[src/rtl/trig_enc_sched_if.sv]
// rtl/trig_enc_sched_if.sv - control/data bundle between the L1A scheduler and the CFEB trigger encoder
interface trig_enc_sched_if #(
   parameter int DEPTH = 16
);
   logic                   ENCODE_EN;
   logic                   DCFEB_EN;
   logic                   L1A_IN;
   logic [5:1]             L1A_MATCH_IN;
   logic [5:1]             MTCH_WIN_IN;
   logic [5:1]             PRE_LCT_IN;
   logic                   RESYNC_REQ;

   logic                   ENCODE;
   logic                   DCFEB_IN_USE;
   logic                   SND_WIN;
   logic                   RESYNC_RST;
   logic                   L1ACFEB;
   logic [5:1]             L1A_MATCH;
   logic [5:1]             MTCH_WIN_0;
   logic [5:1]             PRE_LCT_OUT;
   logic [$clog2(DEPTH):0] L1A_PEND;
   logic                   L1A_OVFL;

   modport master (
      output ENCODE_EN, DCFEB_EN, L1A_IN, L1A_MATCH_IN, MTCH_WIN_IN, PRE_LCT_IN, RESYNC_REQ,
      input  ENCODE, DCFEB_IN_USE, SND_WIN, RESYNC_RST, L1ACFEB, L1A_MATCH, MTCH_WIN_0,
             PRE_LCT_OUT, L1A_PEND, L1A_OVFL
   );

   modport slave (
      input  ENCODE_EN, DCFEB_EN, L1A_IN, L1A_MATCH_IN, MTCH_WIN_IN, PRE_LCT_IN, RESYNC_REQ,
      output ENCODE, DCFEB_IN_USE, SND_WIN, RESYNC_RST, L1ACFEB, L1A_MATCH, MTCH_WIN_0,
             PRE_LCT_OUT, L1A_PEND, L1A_OVFL
   );
endinterface

[src/rtl/trig_enc_sched.sv]
// rtl/trig_enc_sched.sv - L1A queue, slot scheduler, resync stretcher and mode latch for the CFEB encoder
module trig_enc_sched_fifo #(
   parameter int DEPTH = 16,
   parameter int WIDTH = 10
) (
   input  logic                   clk,
   input  logic                   rst,
   input  logic                   flush,
   input  logic                   wr_en,
   input  logic [WIDTH-1:0]       wr_data,
   input  logic                   rd_en,
   output logic [WIDTH-1:0]       rd_data,
   output logic [$clog2(DEPTH):0] count,
   output logic                   full,
   output logic                   empty
);
   localparam int AW = $clog2(DEPTH);
   localparam logic [AW:0] FULL_CNT = DEPTH[AW:0];

   logic [WIDTH-1:0] mem [DEPTH];
   logic [AW-1:0]    wr_ptr;
   logic [AW-1:0]    rd_ptr;
   logic             wr_ok;
   logic             rd_ok;

   assign full    = (count == FULL_CNT);
   assign empty   = (count == '0);
   assign wr_ok   = wr_en && !full && !flush;
   assign rd_ok   = rd_en && !empty && !flush;
   assign rd_data = mem[rd_ptr];

   always_ff @(posedge clk) begin
      if (wr_ok) mem[wr_ptr] <= wr_data;
   end

   always_ff @(posedge clk) begin
      if (rst || flush) begin
         wr_ptr <= '0;
         rd_ptr <= '0;
         count  <= '0;
      end else begin
         if (wr_ok) wr_ptr <= wr_ptr + 1'b1;
         if (rd_ok) rd_ptr <= rd_ptr + 1'b1;
         case ({wr_ok, rd_ok})
            2'b10:   count <= count + 1'b1;
            2'b01:   count <= count - 1'b1;
            default: count <= count;
         endcase
      end
   end
endmodule

module trig_enc_sched #(
   parameter int DEPTH      = 16,
   parameter int RESYNC_LEN = 4
) (
   input  logic            CLK,
   input  logic            RST,
   trig_enc_sched_if.slave bus
);
   localparam int CW = (RESYNC_LEN > 1) ? $clog2(RESYNC_LEN) : 1;
   localparam logic [CW-1:0] RS_LOAD = CW'(RESYNC_LEN - 1);

   localparam logic [1:0] S_IDLE   = 2'd0;
   localparam logic [1:0] S_ISSUE  = 2'd1;
   localparam logic [1:0] S_TAIL   = 2'd2;
   localparam logic [1:0] S_RESYNC = 2'd3;

   logic [1:0]           state;
   logic [1:0]           state_nxt;
   logic [CW-1:0]        rs_cnt;
   logic [9:0]           head;
   logic [$clog2(DEPTH):0] count;
   logic                 full;
   logic                 empty;
   logic                 take_l1a;
   logic                 wr_en;
   logic                 rd_en;
   logic [5:1]           win_hold;
   logic [5:1]           pre_lct_d1;
   logic                 pre_block;

   // L1As arriving while a resync is requested or being stretched never reach the queue
   assign take_l1a  = bus.L1A_IN && !bus.RESYNC_REQ && (state != S_RESYNC);
   assign wr_en     = take_l1a && !full;
   assign rd_en     = !bus.RESYNC_REQ && !empty && ((state == S_IDLE) || (state == S_TAIL));
   assign pre_block = bus.RESYNC_REQ || (state == S_RESYNC);

   trig_enc_sched_fifo #(.DEPTH(DEPTH), .WIDTH(10)) u_fifo (
      .clk     (CLK),
      .rst     (RST),
      .flush   (bus.RESYNC_REQ),
      .wr_en   (wr_en),
      .wr_data ({bus.MTCH_WIN_IN, bus.L1A_MATCH_IN}),
      .rd_en   (rd_en),
      .rd_data (head),
      .count   (count),
      .full    (full),
      .empty   (empty)
   );

   assign bus.L1A_PEND = count;

   always_comb begin
      state_nxt = state;
      if (bus.RESYNC_REQ) begin
         state_nxt = S_RESYNC;
      end else begin
         case (state)
            S_IDLE:  if (!empty) state_nxt = S_ISSUE;
            S_ISSUE: state_nxt = S_TAIL;
            S_TAIL:  state_nxt = empty ? S_IDLE : S_ISSUE;
            default: if (rs_cnt == '0) state_nxt = S_IDLE;
         endcase
      end
   end

   // Outputs are decoded from the next state so each one lines up with its own state cycle
   always_ff @(posedge CLK) begin
      if (RST) begin
         state            <= S_IDLE;
         rs_cnt           <= '0;
         win_hold         <= '0;
         bus.L1ACFEB      <= 1'b0;
         bus.L1A_MATCH    <= '0;
         bus.SND_WIN      <= 1'b0;
         bus.MTCH_WIN_0   <= '0;
         bus.RESYNC_RST   <= 1'b0;
         bus.L1A_OVFL     <= 1'b0;
         bus.ENCODE       <= 1'b0;
         bus.DCFEB_IN_USE <= 1'b0;
      end else begin
         state          <= state_nxt;
         bus.L1ACFEB    <= (state_nxt == S_ISSUE);
         bus.L1A_MATCH  <= (state_nxt == S_ISSUE) ? head[4:0] : 5'b0;
         bus.SND_WIN    <= (state_nxt == S_TAIL) && bus.DCFEB_IN_USE;
         bus.MTCH_WIN_0 <= ((state_nxt == S_TAIL) && bus.DCFEB_IN_USE) ? win_hold : 5'b0;
         bus.RESYNC_RST <= (state_nxt == S_RESYNC);

         if (state_nxt == S_ISSUE) win_hold <= head[9:5];

         if (bus.RESYNC_REQ)
            rs_cnt <= RS_LOAD;
         else if ((state == S_RESYNC) && (rs_cnt != '0))
            rs_cnt <= rs_cnt - 1'b1;

         // Full is judged on the occupancy at the start of the cycle, a same-cycle pop does not help
         if (take_l1a && full) bus.L1A_OVFL <= 1'b1;

         if ((state == S_IDLE) && empty && !bus.RESYNC_REQ) begin
            bus.ENCODE       <= bus.ENCODE_EN;
            bus.DCFEB_IN_USE <= bus.DCFEB_EN;
         end
      end
   end

   always_ff @(posedge CLK) begin
      if (RST || pre_block) begin
         pre_lct_d1      <= '0;
         bus.PRE_LCT_OUT <= '0;
      end else begin
         pre_lct_d1      <= bus.PRE_LCT_IN;
         bus.PRE_LCT_OUT <= pre_lct_d1;
      end
   end
endmodule

[src/flat_wrapper.sv]
// flat-port wrapper written by rule: the top's interface ports become plain ports
module trig_enc_sched_flat 
#(
   parameter int DEPTH      = 16,
   parameter int RESYNC_LEN = 4
)
  (CLK, RST, bus_ENCODE_EN, bus_DCFEB_EN, bus_L1A_IN, bus_L1A_MATCH_IN, bus_MTCH_WIN_IN, bus_PRE_LCT_IN, bus_RESYNC_REQ, bus_ENCODE, bus_DCFEB_IN_USE, bus_SND_WIN, bus_RESYNC_RST, bus_L1ACFEB, bus_L1A_MATCH, bus_MTCH_WIN_0, bus_PRE_LCT_OUT, bus_L1A_PEND, bus_L1A_OVFL);
  trig_enc_sched_if #(.DEPTH(DEPTH)) bus_i ();
  input  logic CLK;
  input  logic RST;
  input wire logic [$bits(bus_i.ENCODE_EN)-1:0] bus_ENCODE_EN;
  input wire logic [$bits(bus_i.DCFEB_EN)-1:0] bus_DCFEB_EN;
  input wire logic [$bits(bus_i.L1A_IN)-1:0] bus_L1A_IN;
  input wire logic [$bits(bus_i.L1A_MATCH_IN)-1:0] bus_L1A_MATCH_IN;
  input wire logic [$bits(bus_i.MTCH_WIN_IN)-1:0] bus_MTCH_WIN_IN;
  input wire logic [$bits(bus_i.PRE_LCT_IN)-1:0] bus_PRE_LCT_IN;
  input wire logic [$bits(bus_i.RESYNC_REQ)-1:0] bus_RESYNC_REQ;
  output wire logic [$bits(bus_i.ENCODE)-1:0] bus_ENCODE;
  output wire logic [$bits(bus_i.DCFEB_IN_USE)-1:0] bus_DCFEB_IN_USE;
  output wire logic [$bits(bus_i.SND_WIN)-1:0] bus_SND_WIN;
  output wire logic [$bits(bus_i.RESYNC_RST)-1:0] bus_RESYNC_RST;
  output wire logic [$bits(bus_i.L1ACFEB)-1:0] bus_L1ACFEB;
  output wire logic [$bits(bus_i.L1A_MATCH)-1:0] bus_L1A_MATCH;
  output wire logic [$bits(bus_i.MTCH_WIN_0)-1:0] bus_MTCH_WIN_0;
  output wire logic [$bits(bus_i.PRE_LCT_OUT)-1:0] bus_PRE_LCT_OUT;
  output wire logic [$bits(bus_i.L1A_PEND)-1:0] bus_L1A_PEND;
  output wire logic [$bits(bus_i.L1A_OVFL)-1:0] bus_L1A_OVFL;
  assign bus_i.ENCODE_EN = bus_ENCODE_EN;
  assign bus_i.DCFEB_EN = bus_DCFEB_EN;
  assign bus_i.L1A_IN = bus_L1A_IN;
  assign bus_i.L1A_MATCH_IN = bus_L1A_MATCH_IN;
  assign bus_i.MTCH_WIN_IN = bus_MTCH_WIN_IN;
  assign bus_i.PRE_LCT_IN = bus_PRE_LCT_IN;
  assign bus_i.RESYNC_REQ = bus_RESYNC_REQ;
  assign bus_ENCODE = bus_i.ENCODE;
  assign bus_DCFEB_IN_USE = bus_i.DCFEB_IN_USE;
  assign bus_SND_WIN = bus_i.SND_WIN;
  assign bus_RESYNC_RST = bus_i.RESYNC_RST;
  assign bus_L1ACFEB = bus_i.L1ACFEB;
  assign bus_L1A_MATCH = bus_i.L1A_MATCH;
  assign bus_MTCH_WIN_0 = bus_i.MTCH_WIN_0;
  assign bus_PRE_LCT_OUT = bus_i.PRE_LCT_OUT;
  assign bus_L1A_PEND = bus_i.L1A_PEND;
  assign bus_L1A_OVFL = bus_i.L1A_OVFL;
  trig_enc_sched #(.DEPTH(DEPTH), .RESYNC_LEN(RESYNC_LEN)) u_core (.CLK(CLK), .RST(RST), .bus(bus_i));
endmodule
[config.mk]
export PLATFORM = ihp-sg13g2
export DESIGN_NAME = trig_enc_sched_flat
export DESIGN_NICKNAME = d
export VERILOG_FILES = /design/src/rtl/trig_enc_sched_if.sv /design/src/rtl/trig_enc_sched.sv /design/src/flat_wrapper.sv
export SDC_FILE = /design/constraint.sdc
export NUM_CORES = 1
export LEC_CHECK = 0
export ABC_CLOCK_PERIOD_IN_PS = 1600
export BUFFER_PORTS_ARGS = -buffer_cell sg13g2_buf_2
export CAP_MARGIN = 20
export CORE_MARGIN = 25
export CORE_UTILIZATION = 54
export CTS_BUF_LIST = sg13g2_buf_8 sg13g2_buf_16
export DETAILED_ROUTE_END_ITERATION = 6
export MAX_ROUTING_LAYER = Metal4
export PLACE_DENSITY = 0.78
export SYNTH_ARGS = -nofsm -noshare
export SYNTH_HDL_FRONTEND = slang
export SYNTH_HIERARCHICAL = 1
export SYNTH_SLANG_ARGS = --single-unit
export TNS_END_PERCENT = 10
[constraint.sdc]
create_clock -name CLK -period 1.6 [get_ports CLK]
set_input_delay 0.16 -clock CLK [delete_from_list [all_inputs] [get_ports CLK]]
set_output_delay 0.16 -clock CLK [all_outputs]
set_load 0.02 [all_outputs]
# Word-level counts from Yosys, hierarchy flattened
# Memory sizes are Yosys's and may differ from the RTL's. A register that Yosys moved wholly into a read port is not among the register bits.
# Index checks and enable logic that the tools add are counted.
# totals
wordCells	75
input_bits	21
ff_bits	48
output_inout_bits	26
ram_bits	160
n_memories	1
# op_classes
muxes	12
n_eq_ne	10
n_addsub	5
reduce_logical	29
bitwise	2
# mem_list
memory	depth	width	read_ports	rd_clocked_by_memory_dff	wr	line_no	source
u_core.u_fifo.mem	16	10	1	1	1	trig_enc_sched.sv:20	logic [WIDTH-1:0] mem [DEPTH];
# ops
op	n
logical AND 1 bit	14
== test 2 bit, second input constant	5
2-to-1 mux 2 bit	5
case mux 5 bit (2 select lines)	1
adder 4 x 1 -> 4 bit, second input constant	2
2-to-1 mux 4 bit	2
== test 2 x 1 -> 1 bit, second input constant	3
case mux 2 bit (3 select lines)	1
nonzero test 2 bit	3
adder 5 x 1 -> 5 bit, second input constant	1
== test 5 bit, second input constant	1
logical NOT 5 bit	1
subtractor 5 x 1 -> 5 bit, second input constant	1
logical NOT 2 bit	2
logical OR 1 bit	4
OR reduction 2 bit	2
logical NOT 1 bit	3
2-to-1 mux 1 bit	3
!= test 2 bit, second input constant	1
inverter 1 bit	2
subtractor 2 x 1 -> 2 bit, second input constant	1

# Logic depth before layout (Yosys ltp)
# Gate-level depths: netlist of the first run.
# depth
depth_word	8
depth_mapped	13
ltp_nobuf	9

# By module
# The synthesis of the first run kept the hierarchy.
# modules_own_cells
module	cells_per_inst	seq_area_each_um2	instances	area_per_inst_um2
trig_enc_sched_fifo	556	8671.0	1	15199.2
trig_enc_sched	111	1714.6	1	2494.8

# Worst setup path before layout of the first run
# Ideal clock, no wire load.
# synth_timing
path_type	register -> register
startpoint	register u_core.u_fifo.count[0]
endpoint	memory u_core.u_fifo.mem[14][0]
setup_slack_ps	-236
t_required_ps	1478
stages_incl_launch_ff	13
n_path_buf	4
synth_period_minus_slack_ps	1836
t_arrival_ps	1714
setup_ps	122
cell_sequence	dfrbpq_1 -> buf_16 -> or4_1 -> buf_2 -> nor2_1 -> nor4_1 -> buf_4 -> inv_4 -> a21oi_2 -> nand4_1 -> nor2_2 -> buf_8 -> mux2_1
# synth_via
elab_chain_cells	7
# synth_lines
item	line_no	source
start: declaration	trig_enc_sched.sv:13	output logic [$clog2(DEPTH):0] count,
start signal: assignment	trig_enc_sched.sv:45	2'b10: count <= count + 1'b1;
start signal: assignment	trig_enc_sched.sv:46	2'b01: count <= count - 1'b1;
start signal: assignment	trig_enc_sched.sv:47	default: count <= count;
== test 5 bit	trig_enc_sched.sv:26	assign full = (count == FULL_CNT);
net u_core.full	trig_enc_sched.sv:74	logic full;
logical NOT 1 bit	trig_enc_sched.sv:85	assign wr_en = take_l1a && !full;
logical AND 1 bit	trig_enc_sched.sv:85	
net u_core.wr_en	trig_enc_sched.sv:77	logic wr_en;
logical AND 1 bit (2 in a row)	trig_enc_sched.sv:28	assign wr_ok = wr_en && !full && !flush;
2-to-1 mux 1 bit	trig_enc_sched.sv:33	if (wr_ok) mem[wr_ptr] <= wr_data;
2-to-1 mux 1 bit (implied by the code)	trig_enc_sched.sv:33	
end: declaration	trig_enc_sched.sv:20	
# The timed path passes the listed nets, and every way through them passes these cells.

# Worst setup path in the final report of the first run
# layout_timing
startpoint	register u_core.u_fifo.count[1]
endpoint	memory u_core.u_fifo.mem[10][8]
# The elaborated chain is that of the path after synthesis.

==> impl_results.md, run 1 <==
* Tightest Pin Transition at 0.323 ns
* Drt drc at 0
* CP startpoint: u_core/u_fifo/count[1]$_SDFFE_PP0P_
* NumNets Final at 1019
* FF-to-FF End: u_core/u_fifo/mem[10][8]$_DFFE_PP_
* First-pass GRT wire length at 43900 um
* Proportion of layout cells with a drive suffix above 1 at 14.0%
* Crit path capture type: flop
* Vias/cell at 5.68
* Avg Synthesized Cell Area at 26.5 um2
* Initial antenna violation count at 0
* Critical path buffers and inverters at 2
* Fillcell total at 1383
* Slew headroom at 87.1%
* Util after Layout at 66.6%
* Syn Inst Count at 667
* FF-to-FF path depth at 9
* Setup crit end: u_core/u_fifo/mem[10][8]$_DFFE_PP_
* Clock tree buffer depth at 3
* Skew final at 0.00670 ns
* Die Ht at 231 um
* Grt total ovfl at 0
* Count of cell types in the netlist at 38
* Status: completed
* CTS Sinks at 212
* Initial Util at 55.2%
* DP Area at 19700 um2
* CP peak stage delay at 0.25 ns
* Setup violators final at 0
* HPWL after DPL at 20800 um
* Setup slack after layout at 0.0649 ns
* Area leader, netlist: dfrbpq_1
* FP Rows at 47
* Initial DRC count at 260
* Synthesized area at 17700 um2
* CTS clk-pin slew, worst paths at 0.03 ns
* Routed WL at 28400 um
* Final Hold Fails at 0
* RSZ-0062 raised after global routing: true
* Final number of max-transition violations at 0
* Pleak at 817 nW
* Placed Cells incl. Taps at 955
* CTS tree: done
* Synth top area cells: dfrbpq_1 59%, mux2_1 17%, mux4_1 11%
* DIE AREA at 53400 um2
* Top-area cell type share of the netlist area at 58.7%
* Fin cells at 998
* CP Class: reg2reg
* Startpoint Class: flop
* #FFs+latches synth at 212
* Fin area at 21400 um2
* DIE WIDTH at 231 um
* Vias in the first global route at 6256
* Root Driver: buf_8
* Crit path top cell by count: nor4_2
* GR Util All Layers at 9.64%
* P per Cell Area at 562 nW/um2
* Data arrival time of the worst path at 1.72 ns
* FF-to-FF Start: u_core/u_fifo/count[1]$_SDFFE_PP0P_
* Cell family with most CP delay: simple AND/OR/NAND/NOR gates
* # diodes at 0
* Levels on crit path at 9
* Seq/Total Area, Yosys at 58.7%
* Routed WL per cell at 28.4 um
* I/O Buffers at 46
* H-Tree Level Count at 2
* CP cell instances: or4_1 -> nor2_2 -> nor4_2 -> o21ai_1 -> buf_4 -> nor4_2 -> nand2_1 -> buf_1 -> mux2_1
* TritonRoute pass-1 iters at 5
* Area grow syn2layout at 20.7%
* Register area at 10400 um2
* Number of max-cap violations at 0
* Worst vdd ir at 8420 uV
* YS warnings at 5
* Crit-path max FO at 4
* Vias at 5668
* Multi-input gate area at 6510 um2
* HP Class: in2reg
* Fmax achieved at 651 MHz
* Tmin final at 1.54 ns
* Clock latency on the worst-skew pair at 0.30 ns
* R2R Setup Slk at 0.06 ns
* Max-fanout violation count at 0
* Hold slack at 0.0632 ns
* TritonCTS Buffers at 32
* Routability cong. at 0.618
* Io pins at 47
* Worst slack, placed at -0.0187 ns
* Core area at 32100 um2
* Pin count of the biggest net entering global routing at 9
* Crit share post-route at 95.9%
* Slowest CP cell: nor4_2
* Critical Path RT at 1.78 ns
* N_taps at 0
* ANT nets after route at 0
[flip-flops by register name, indices dropped and copies added, names as in the netlist, 5 cells and up, named ones only]
register,cells
u_core/pre_lct_d1,5
u_core/bus.MTCH_WIN_0,5
u_core/win_hold,5
u_core/bus.PRE_LCT_OUT,5
u_core/u_fifo/mem,160
u_core/bus.L1A_MATCH,5
u_core/u_fifo/count,5
[area by class of cell]
| class | instances | area share, % |
|---|---|---|
| Clock buffer | 33 | 6.50 |
| Clock inverter | 1 | 0.0510 |
| Inverter | 14 | 0.391 |
| Multi-Input combinational cell | 373 | 30.5 |
| Sequential cell | 212 | 48.7 |
| Tie cell | 212 | 7.20 |
| Timing Repair Buffer | 153 | 6.72 |
[layout by cell type, fill, tap and decap left out, types with 2 or more instances in the layout]
| cell type | instances |
|---|---|
| nand2_1 | 20 |
| inv_1 | 12 |
| mux4_1 | 50 |
| nor3_1 | 5 |
| xor2_1 | 5 |
| nand2b_1 | 4 |
| xnor2_1 | 5 |
| buf_16 | 28 |
| nor2_2 | 4 |
| nor4_2 | 7 |
| buf_1 | 66 |
| mux2_1 | 164 |
| dlygate4sd3_1 | 5 |
| a21oi_2 | 2 |
| a21oi_1 | 17 |
| buf_2 | 63 |
| o21ai_1 | 5 |
| buf_8 | 8 |
| dfrbpq_2 | 4 |
| a21o_1 | 5 |
| inv_4 | 2 |
| dfrbpq_1 | 208 |
| nand4_1 | 5 |
| nand3_1 | 10 |
| nor2_1 | 17 |
| and2_1 | 22 |
| tiehi | 212 |
| a221oi_1 | 5 |
| buf_4 | 16 |
| nor2b_1 | 12 |
[cells by family after synthesis]
logic type / Yosys count / share of synthesized area (%)
xor+xnor: 10 / 0.820
simple gates: 114 / 6.07
buf+inv: 80 / 4.66
compound gates: 35 / 2.09
flops: 212 / 58.7
other cells: 2 / 0.0820
mux: 214 / 27.6
[cells in the mapped netlist (all sizes together)]
master,count
dfrbpq,212
inv,14
nor3,6
nand4,5
nand2,20
buf,66
or2,1
o21ai,5
a22oi,1
nand2b,5
nor2b,13
xor2,5
a21oi,19
nand3,10
or4,1
or3,2
nor4,7
nor2,21
mux4,50
xnor2,5
a21o,5
mux2,164
and2,23
tiehi,2
a221oi,5
[worst min-delay path by stage]
stage                     slack [ns]  depth (start not counted)                       startpoint                              endpoint
final                           0.06                          2              bus_L1A_MATCH_IN[2]     u_core/u_fifo/mem[2][2]$_DFFE_PP_
after global routing            0.02                          2               bus_MTCH_WIN_IN[2]     u_core/u_fifo/mem[5][7]$_DFFE_PP_
after CTS                       0.01                          2                bus_PRE_LCT_IN[1]       u_core/pre_lct_d1[2]$_SDFF_PP0_
after detailed placement        0.25                          1  u_core/pre_lct_d1[1]$_SDFF_PP0_  u_core/bus.PRE_LCT_OUT[1]$_SDFF_PP0_
after global placement          0.25                          1  u_core/pre_lct_d1[4]$_SDFF_PP0_  u_core/bus.PRE_LCT_OUT[4]$_SDFF_PP0_
after floorplan                 0.24                          1  u_core/pre_lct_d1[1]$_SDFF_PP0_  u_core/bus.PRE_LCT_OUT[1]$_SDFF_PP0_
[power by group]
part	internal, W	switching (W)
logic	0.000205	0.000195
registers	0.00734	0.0000433
clock network	0.00276	0.00146
[per-stage QoR]
stage	total power, W	setup TNS (ns)
5_1_grt	0.0123	-1.03
3_3_place_gp	0.00781	0
4_1_cts	0.0120	-0.000297
2_1_floorplan	0.00773	-4.18
6_report	0.0120	0
3_5_place_dp	0.00782	-0.114
[metal layers]
metal | GRT usage (%) | wire length, um | vias up | share of wire (%)
Metal1 | - | - | 3058 | -
Metal2 | 17.2 | 15300 | 2532 | 54
Metal3 | 11.1 | 12500 | 78 | 44
Metal4 | 0.273 | 627 | 0 | 2.2
Metal5 | - | 0 | - | 0
[timing repair]
item,4_1_cts,5_1_grt
resized for setup,3,18
setup buffers,0,4
hold endpoints to repair,4,1
hold buffers,4,1
endpoints found under the setup margin,11,159
pin swaps,0,4
No activity file was read; power rests on OpenSTA's default activity.
==> run 2, diff against run 1 <==
Settings changed: CORE_UTILIZATION 54 to 45, PLACE_DENSITY 0.78 to 0.66.
==> impl_results.md, run 2 (synthesis gave the netlist of run 1 again) <==
* FF-to-FF End: u_core/u_fifo/mem[10][9]$_DFFE_PP_
* Initial Util at 45.5%
* Final Hold Fails at 0
* Routed WL at 28400 um
* NumNets Final at 1020
* H-Tree Level Count at 2
* HP Class: in2reg
* CTS clk-pin slew, worst paths at 0.03 ns
* N_taps at 0
* Clock tree buffer depth at 3
* GR peak layer: Metal2
* Setup TNS at 0 ns
* First-pass GRT wire length at 43300 um
* HPWL after DPL at 21000 um
* Crit-path max FO at 5
* DIE WIDTH at 248 um
* FF-to-FF path depth at 10
* Pin count of the biggest net entering global routing at 9
* CP Class: reg2reg
* Setup violators final at 0
* Grt total ovfl at 0
* Clock latency on the worst-skew pair at 0.31 ns
* Metal4 global-route usage at 0%
* Io pins at 47
* Pleak at 1230 nW
* FP Rows at 52
* CTS Sinks at 212
* R2R Setup Slk at 0.04 ns
* Fmax achieved at 640 MHz
* TritonCTS Buffers at 32
* Crit share post-route at 97.7%
* Initial DRC count at 174
* CP startpoint: u_core/u_fifo/count[0]$_SDFFE_PP0P_
* RSZ-0062 raised after global routing: true
* TritonRoute pass-1 iters at 4
* Metal3 Track Usage GR at 10.2%
* ANT nets after route at 0
* Number of max-cap violations at 0
* P per Cell Area at 560 nW/um2
* FF-to-FF Start: u_core/u_fifo/count[0]$_SDFFE_PP0P_
* Fin area at 21500 um2
* Core area at 38900 um2
* GR Util All Layers at 8.38%
* Slew headroom at 85.2%
* Initial antenna violation count at 0
* Tmin final at 1.56 ns
* Skew final at 0.0104 ns
* # diodes at 0
* Commonest non-fill, non-tap cell in the layout: tiehi
* Drt drc at 0
* Worst vdd ir at 8300 uV
* Top reg by flops: u_core/u_fifo/mem
* Final number of max-transition violations at 0
* Startpoint Class: flop
* Crit path capture type: flop
* Global Route Metal2 Usage at 14.4%
* Vias at 5539
* Die Ht at 248 um
* Area grow syn2layout at 21.4%
* Root Driver: buf_8
* Tightest Pin Transition at 0.372 ns
* Routability cong. at 0.621
* Pwr Total at 0.0120 W
* CTS tree: done
* Critical Path RT at 1.79 ns
* Data arrival time of the worst path at 1.75 ns
* Most frequent cells in the layout: 212 x tiehi, 208 x dfrbpq_1, 164 x mux2_1, 72 x buf_2, 54 x buf_1
* Vias in the first global route at 6145
* Setup crit end: u_core/u_fifo/mem[10][9]$_DFFE_PP_
* DIE AREA at 61600 um2
* I/O Buffers at 46
* Routed WL per cell at 28.4 um
* Proportion of layout cells with a drive suffix above 1 at 15.5%
* Vias/cell at 5.54
* DP Area at 19700 um2
* Status: completed
* Largest register FFs at 160
* Max-fanout violation count at 0
==> run 2: how the worst min path moves through the flow <==
stage / start / endpoint / slack (ns) / cells after the start
2_1_floorplan: u_core/pre_lct_d1[1]$_SDFF_PP0_ / u_core/bus.PRE_LCT_OUT[1]$_SDFF_PP0_ / 0.24 / 1
3_3_place_gp: u_core/pre_lct_d1[5]$_SDFF_PP0_ / u_core/bus.PRE_LCT_OUT[5]$_SDFF_PP0_ / 0.25 / 1
3_5_place_dp: u_core/pre_lct_d1[2]$_SDFF_PP0_ / u_core/bus.PRE_LCT_OUT[2]$_SDFF_PP0_ / 0.25 / 1
4_1_cts: bus_L1A_IN / u_core/bus.L1A_OVFL$_SDFFE_PP0P_ / 0.04 / 3
5_1_grt: bus_L1A_IN / u_core/bus.L1A_OVFL$_SDFFE_PP0P_ / 0.04 / 3
6_report: bus_L1A_MATCH_IN[1] / u_core/u_fifo/mem[0][1]$_DFFE_PP_ / 0.06 / 2
==> run 2: power breakdown <==
part	total (W)	internal (W)	switching [W]
logic	0.000399	0.000204	0.000195
registers	0.00738	0.00734	0.0000410
clock network	0.00426	0.00276	0.00150
total	0.0120	0.0103	0.00174
==> run 2: critical path: stages (launching register included) <==
cell,delay (ns)
dfrbpq_2,0.18
or4_1,0.11
nor2_2,0.05
nor4_2,0.26
o21ai_1,0.10
buf_4,0.11
nor4_2,0.13
buf_2,0.14
nand2_1,0.09
buf_2,0.13
mux2_1,0.15
==> run 2: timing repair <==
action	4_1_cts	5_1_grt
resized for setup	4	44
setup buffers	1	2
endpoints found under the hold margin	5	0
hold buffers	5	0
setup endpoints to repair	101	150
pin swaps	1	4
==> run 2: metal layers <==
layer	part of all wire, %	routed length, um
Metal2	52	14900
Metal3	47	13200
Metal4	1.1	317
Metal5	0	0
==> run 2: through the flow <==
step | hold WS [ns] | util (%) | setup WS [ns] | std cells
finish | 0.0575 | 55.3 | 0.0372 | 999
global route | 0.0384 | 55.3 | -0.0758 | 999
CTS | 0.0364 | 54.6 | 0.00253 | 997
detailed placement | 0.248 | 50.8 | -0.106 | 957
global placement | 0.245 | 50.8 | -0.0727 | 957
floorplan | 0.244 | - | -0.107 | 877
==> run 2: area by class of cell <==
| class | instances | area, um2 |
|---|---|---|
| multi-input combinational | 373 | 6520 |
| fill | 1959 | 17400 |
| tie | 212 | 1540 |
| clock buffer | 33 | 1390 |
| clock inverter | 1 | 10.9 |
| timing repair buffer | 154 | 1550 |
| sequential | 212 | 10400 |
| inverter | 14 | 83.5 |
==> run 3, diff against run 2 <==
Settings changed: ABC_AREA from default to 1, BUFFER_PORTS_ARGS -buffer_cell sg13g2_buf_2 to -buffer_cell sg13g2_buf_1.
==> impl_results.md, run 3 <==
* Initial antenna violation count at 0
* Routed WL per cell at 22.5 um
* Data arrival time of the worst path at 1.68 ns
* Multi-input gate area at 6350 um2
* Setup slack after layout at 0.0806 ns
* Tmin final at 1.52 ns
* First-pass GRT wire length at 52300 um
* FF-to-FF path depth at 13
* HP Class: in2reg
* Crit share post-route at 95.0%
* Proportion of layout cells with a drive suffix above 1 at 9.60%
* CTS Sinks at 212
* DIE AREA at 62500 um2
* Routability cong. at 0.646
* Core area at 39200 um2
* Hold EP: u_core/u_fifo/mem[15][5]$_DFFE_PP_
* Synthesized area at 18000 um2
* CTS tree: done
* Critical Path RT at 1.76 ns
* Worst vdd ir at 11800 uV
* Initial Util at 45.9%
* Vias in the first global route at 8106
* Clock tree buffer depth at 3
* FF-to-FF End: u_core/u_fifo/mem[3][6]$_DFFE_PP_
* Hold slack at 0.0337 ns
* Pleak at 1170 nW
* Top reg by flops: u_core/u_fifo/mem
* Pin count of the biggest net entering global routing at 9
* Slew headroom at 87.6%
* Most frequent cells in the layout: 225 x o21ai_1, 220 x nand2_1, 212 x tiehi, 210 x dfrbpq_1, 130 x buf_1
* Final Hold Fails at 0
* P per Cell Area at 539 nW/um2
* Final number of max-transition violations at 0
* Crit-path max FO at 8
* #FFs+latches synth at 212
* Root Driver: buf_8
* Most frequent cells after synthesis: 225 x o21ai_1, 222 x nand2_1, 212 x dfrbpq_1, 94 x inv_1, 86 x nand3_1
* Clock latency on the worst-skew pair at 0.30 ns
* H-Tree Level Count at 2
* Synth top area cells: dfrbpq_1 58%, o21ai_1 11%, nand2_1 9.0%
* Initial DRC count at 403
* Drt drc at 0
* Area grow syn2layout at 23.6%
* Setup violators final at 0
* Vias/cell at 5.35
* GR Util All Layers at 9.71%
* CTS clk-pin slew, worst paths at 0.03 ns
* Pwr Total at 0.0120 W
* Syn Inst Count at 1125
* Crit path capture type: flop
* Routed WL at 33600 um
* Commonest non-fill, non-tap cell in the layout: o21ai_1
* Fillcell total at 2128
* Die Ht at 250 um
* Area leader, netlist: dfrbpq_1
* FP Rows at 52
* Global Route Metal2 Usage at 17.4%
* GR peak layer: Metal2
* Skew final at 0.00722 ns
* NumNets Final at 1511
* Grt total ovfl at 0
* RSZ-0062 raised after global routing: true
* HPWL after DPL at 25500 um
* TritonCTS Buffers at 32
* Max-fanout violation count at 0
* Top-area cell type share of the netlist area at 57.7%
* Worst hold path stage count at 3
* Io pins at 47
* Startpoint Class: flop
* Vias at 7976
* N_taps at 0
* Avg Synthesized Cell Area at 16.0 um2
* CP Class: reg2reg
* Number of max-cap violations at 0
* Tightest Pin Transition at 0.311 ns
* Largest register FFs at 160
* ANT nets after route at 0
* YS warnings at 5
* Worst Min Path Start: bus_MTCH_WIN_IN[0]
* Worst slack, placed at -0.00888 ns
* TritonRoute pass-1 iters at 5
* FF-to-FF Start: u_core/u_fifo/count[3]$_SDFFE_PP0P_
* DIE WIDTH at 250 um
* Setup TNS at 0 ns
* Register area at 10400 um2
* I/O Buffers at 46
* Metal3 Track Usage GR at 11.3%
* # diodes at 0
* Count of cell types in the netlist at 28
* Metal4 global-route usage at 0.0279%
* Seq/Total Area, Yosys at 57.7%
* Predominant post-synthesis flop cell: dfrbpq_1
* Most frequent cell after synthesis: o21ai_1
* Fmax achieved at 658 MHz
* R2R Setup Slk at 0.08 ns
* Status: completed
## run 3: worst max path at each step
stage,start,end,slack (ns),cells past startpoint
3_5_place_dp,u_core/u_fifo/count[1]$_SDFFE_PP0P_,u_core/u_fifo/mem[3][5]$_DFFE_PP_,-0.009,13
5_1_grt,u_core/u_fifo/count[1]$_SDFFE_PP0P_,u_core/u_fifo/mem[3][9]$_DFFE_PP_,-0.05,14
2_1_floorplan,u_core/u_fifo/count[0]$_SDFFE_PP0P_,u_core/u_fifo/count[4]$_SDFFE_PP0P_,0.08,17
4_1_cts,u_core/u_fifo/count[1]$_SDFFE_PP0P_,u_core/u_fifo/mem[7][5]$_DFFE_PP_,-0.006,13
6_report,u_core/u_fifo/count[3]$_SDFFE_PP0P_,u_core/u_fifo/mem[3][6]$_DFFE_PP_,0.08,13
3_3_place_gp,u_core/u_fifo/count[1]$_SDFFE_PP0P_,u_core/u_fifo/mem[1][7]$_DFFE_PP_,0.04,13
## run 3: cell families after synthesis
logic type                share of synthesized area, %
other                                           0.0807
DFF                                               57.7
buffers and inverters                             7.01
xor gates and xnor gates                         0.242
AOI/OAI and AO/OA                                 15.3
and+or+nand+nor                                   19.7
## run 3: final cells by class
| class | instances | area share [%] |
|---|---|---|
| Sequential cell | 212 | 46.8 |
| Multi-Input combinational cell | 734 | 28.6 |
| Timing Repair Buffer | 200 | 8.98 |
| Tie cell | 212 | 6.92 |
| Clock buffer | 33 | 6.25 |
| Inverter | 98 | 2.47 |
| Clock inverter | 1 | 0.0490 |
## run 3: critical path, stage by stage (launching register included)
cell and delay, ns:
dfrbpq_1 0.19, nor2_2 0.06, nand3_1 0.06, inv_2 0.04, nor3_2 0.10, nand2_2 0.08
nor2_2 0.12, inv_2 0.07, nor2_2 0.09, nand2_2 0.11, inv_4 0.07, nand2_2 0.14
buf_8 0.14, o21ai_1 0.10
## run 3: stage by stage
| step | area (um2) | util [%] | std cells |
|---|---|---|---|
| final | 22200 | 56.8 | 1490 |
| after global routing | 22200 | 56.8 | 1490 |
| after CTS | 21900 | 56.0 | 1467 |
| after detailed placement | 20400 | 52.2 | 1427 |
| after global placement | 20400 | 52.2 | 1427 |
| after floorplan | 19500 | - | 1335 |
## run 3: timing repair
item	CTS	global route
cloned	0	0
setup endpoints to repair	37	137
pin swaps	1	5
gates resized for setup	4	23
setup buffers	1	23
endpoints found under the hold margin	5	0
hold buffers	5	0
## run 3: routing by layer
metal / part of all wire [%] / wire length (um) / vias up
Metal1: - / - / 4373
Metal3: 44 / 14800 / 113
Metal5: 0 / 0 / -
Metal4: 2.1 / 695 / 0
Metal2: 54 / 18100 / 3490
## run 3: power by group
part           switching [W]  internal [W]
sequential         0.0000345       0.00728
combinational       0.000271      0.000130
clock                0.00150       0.00276
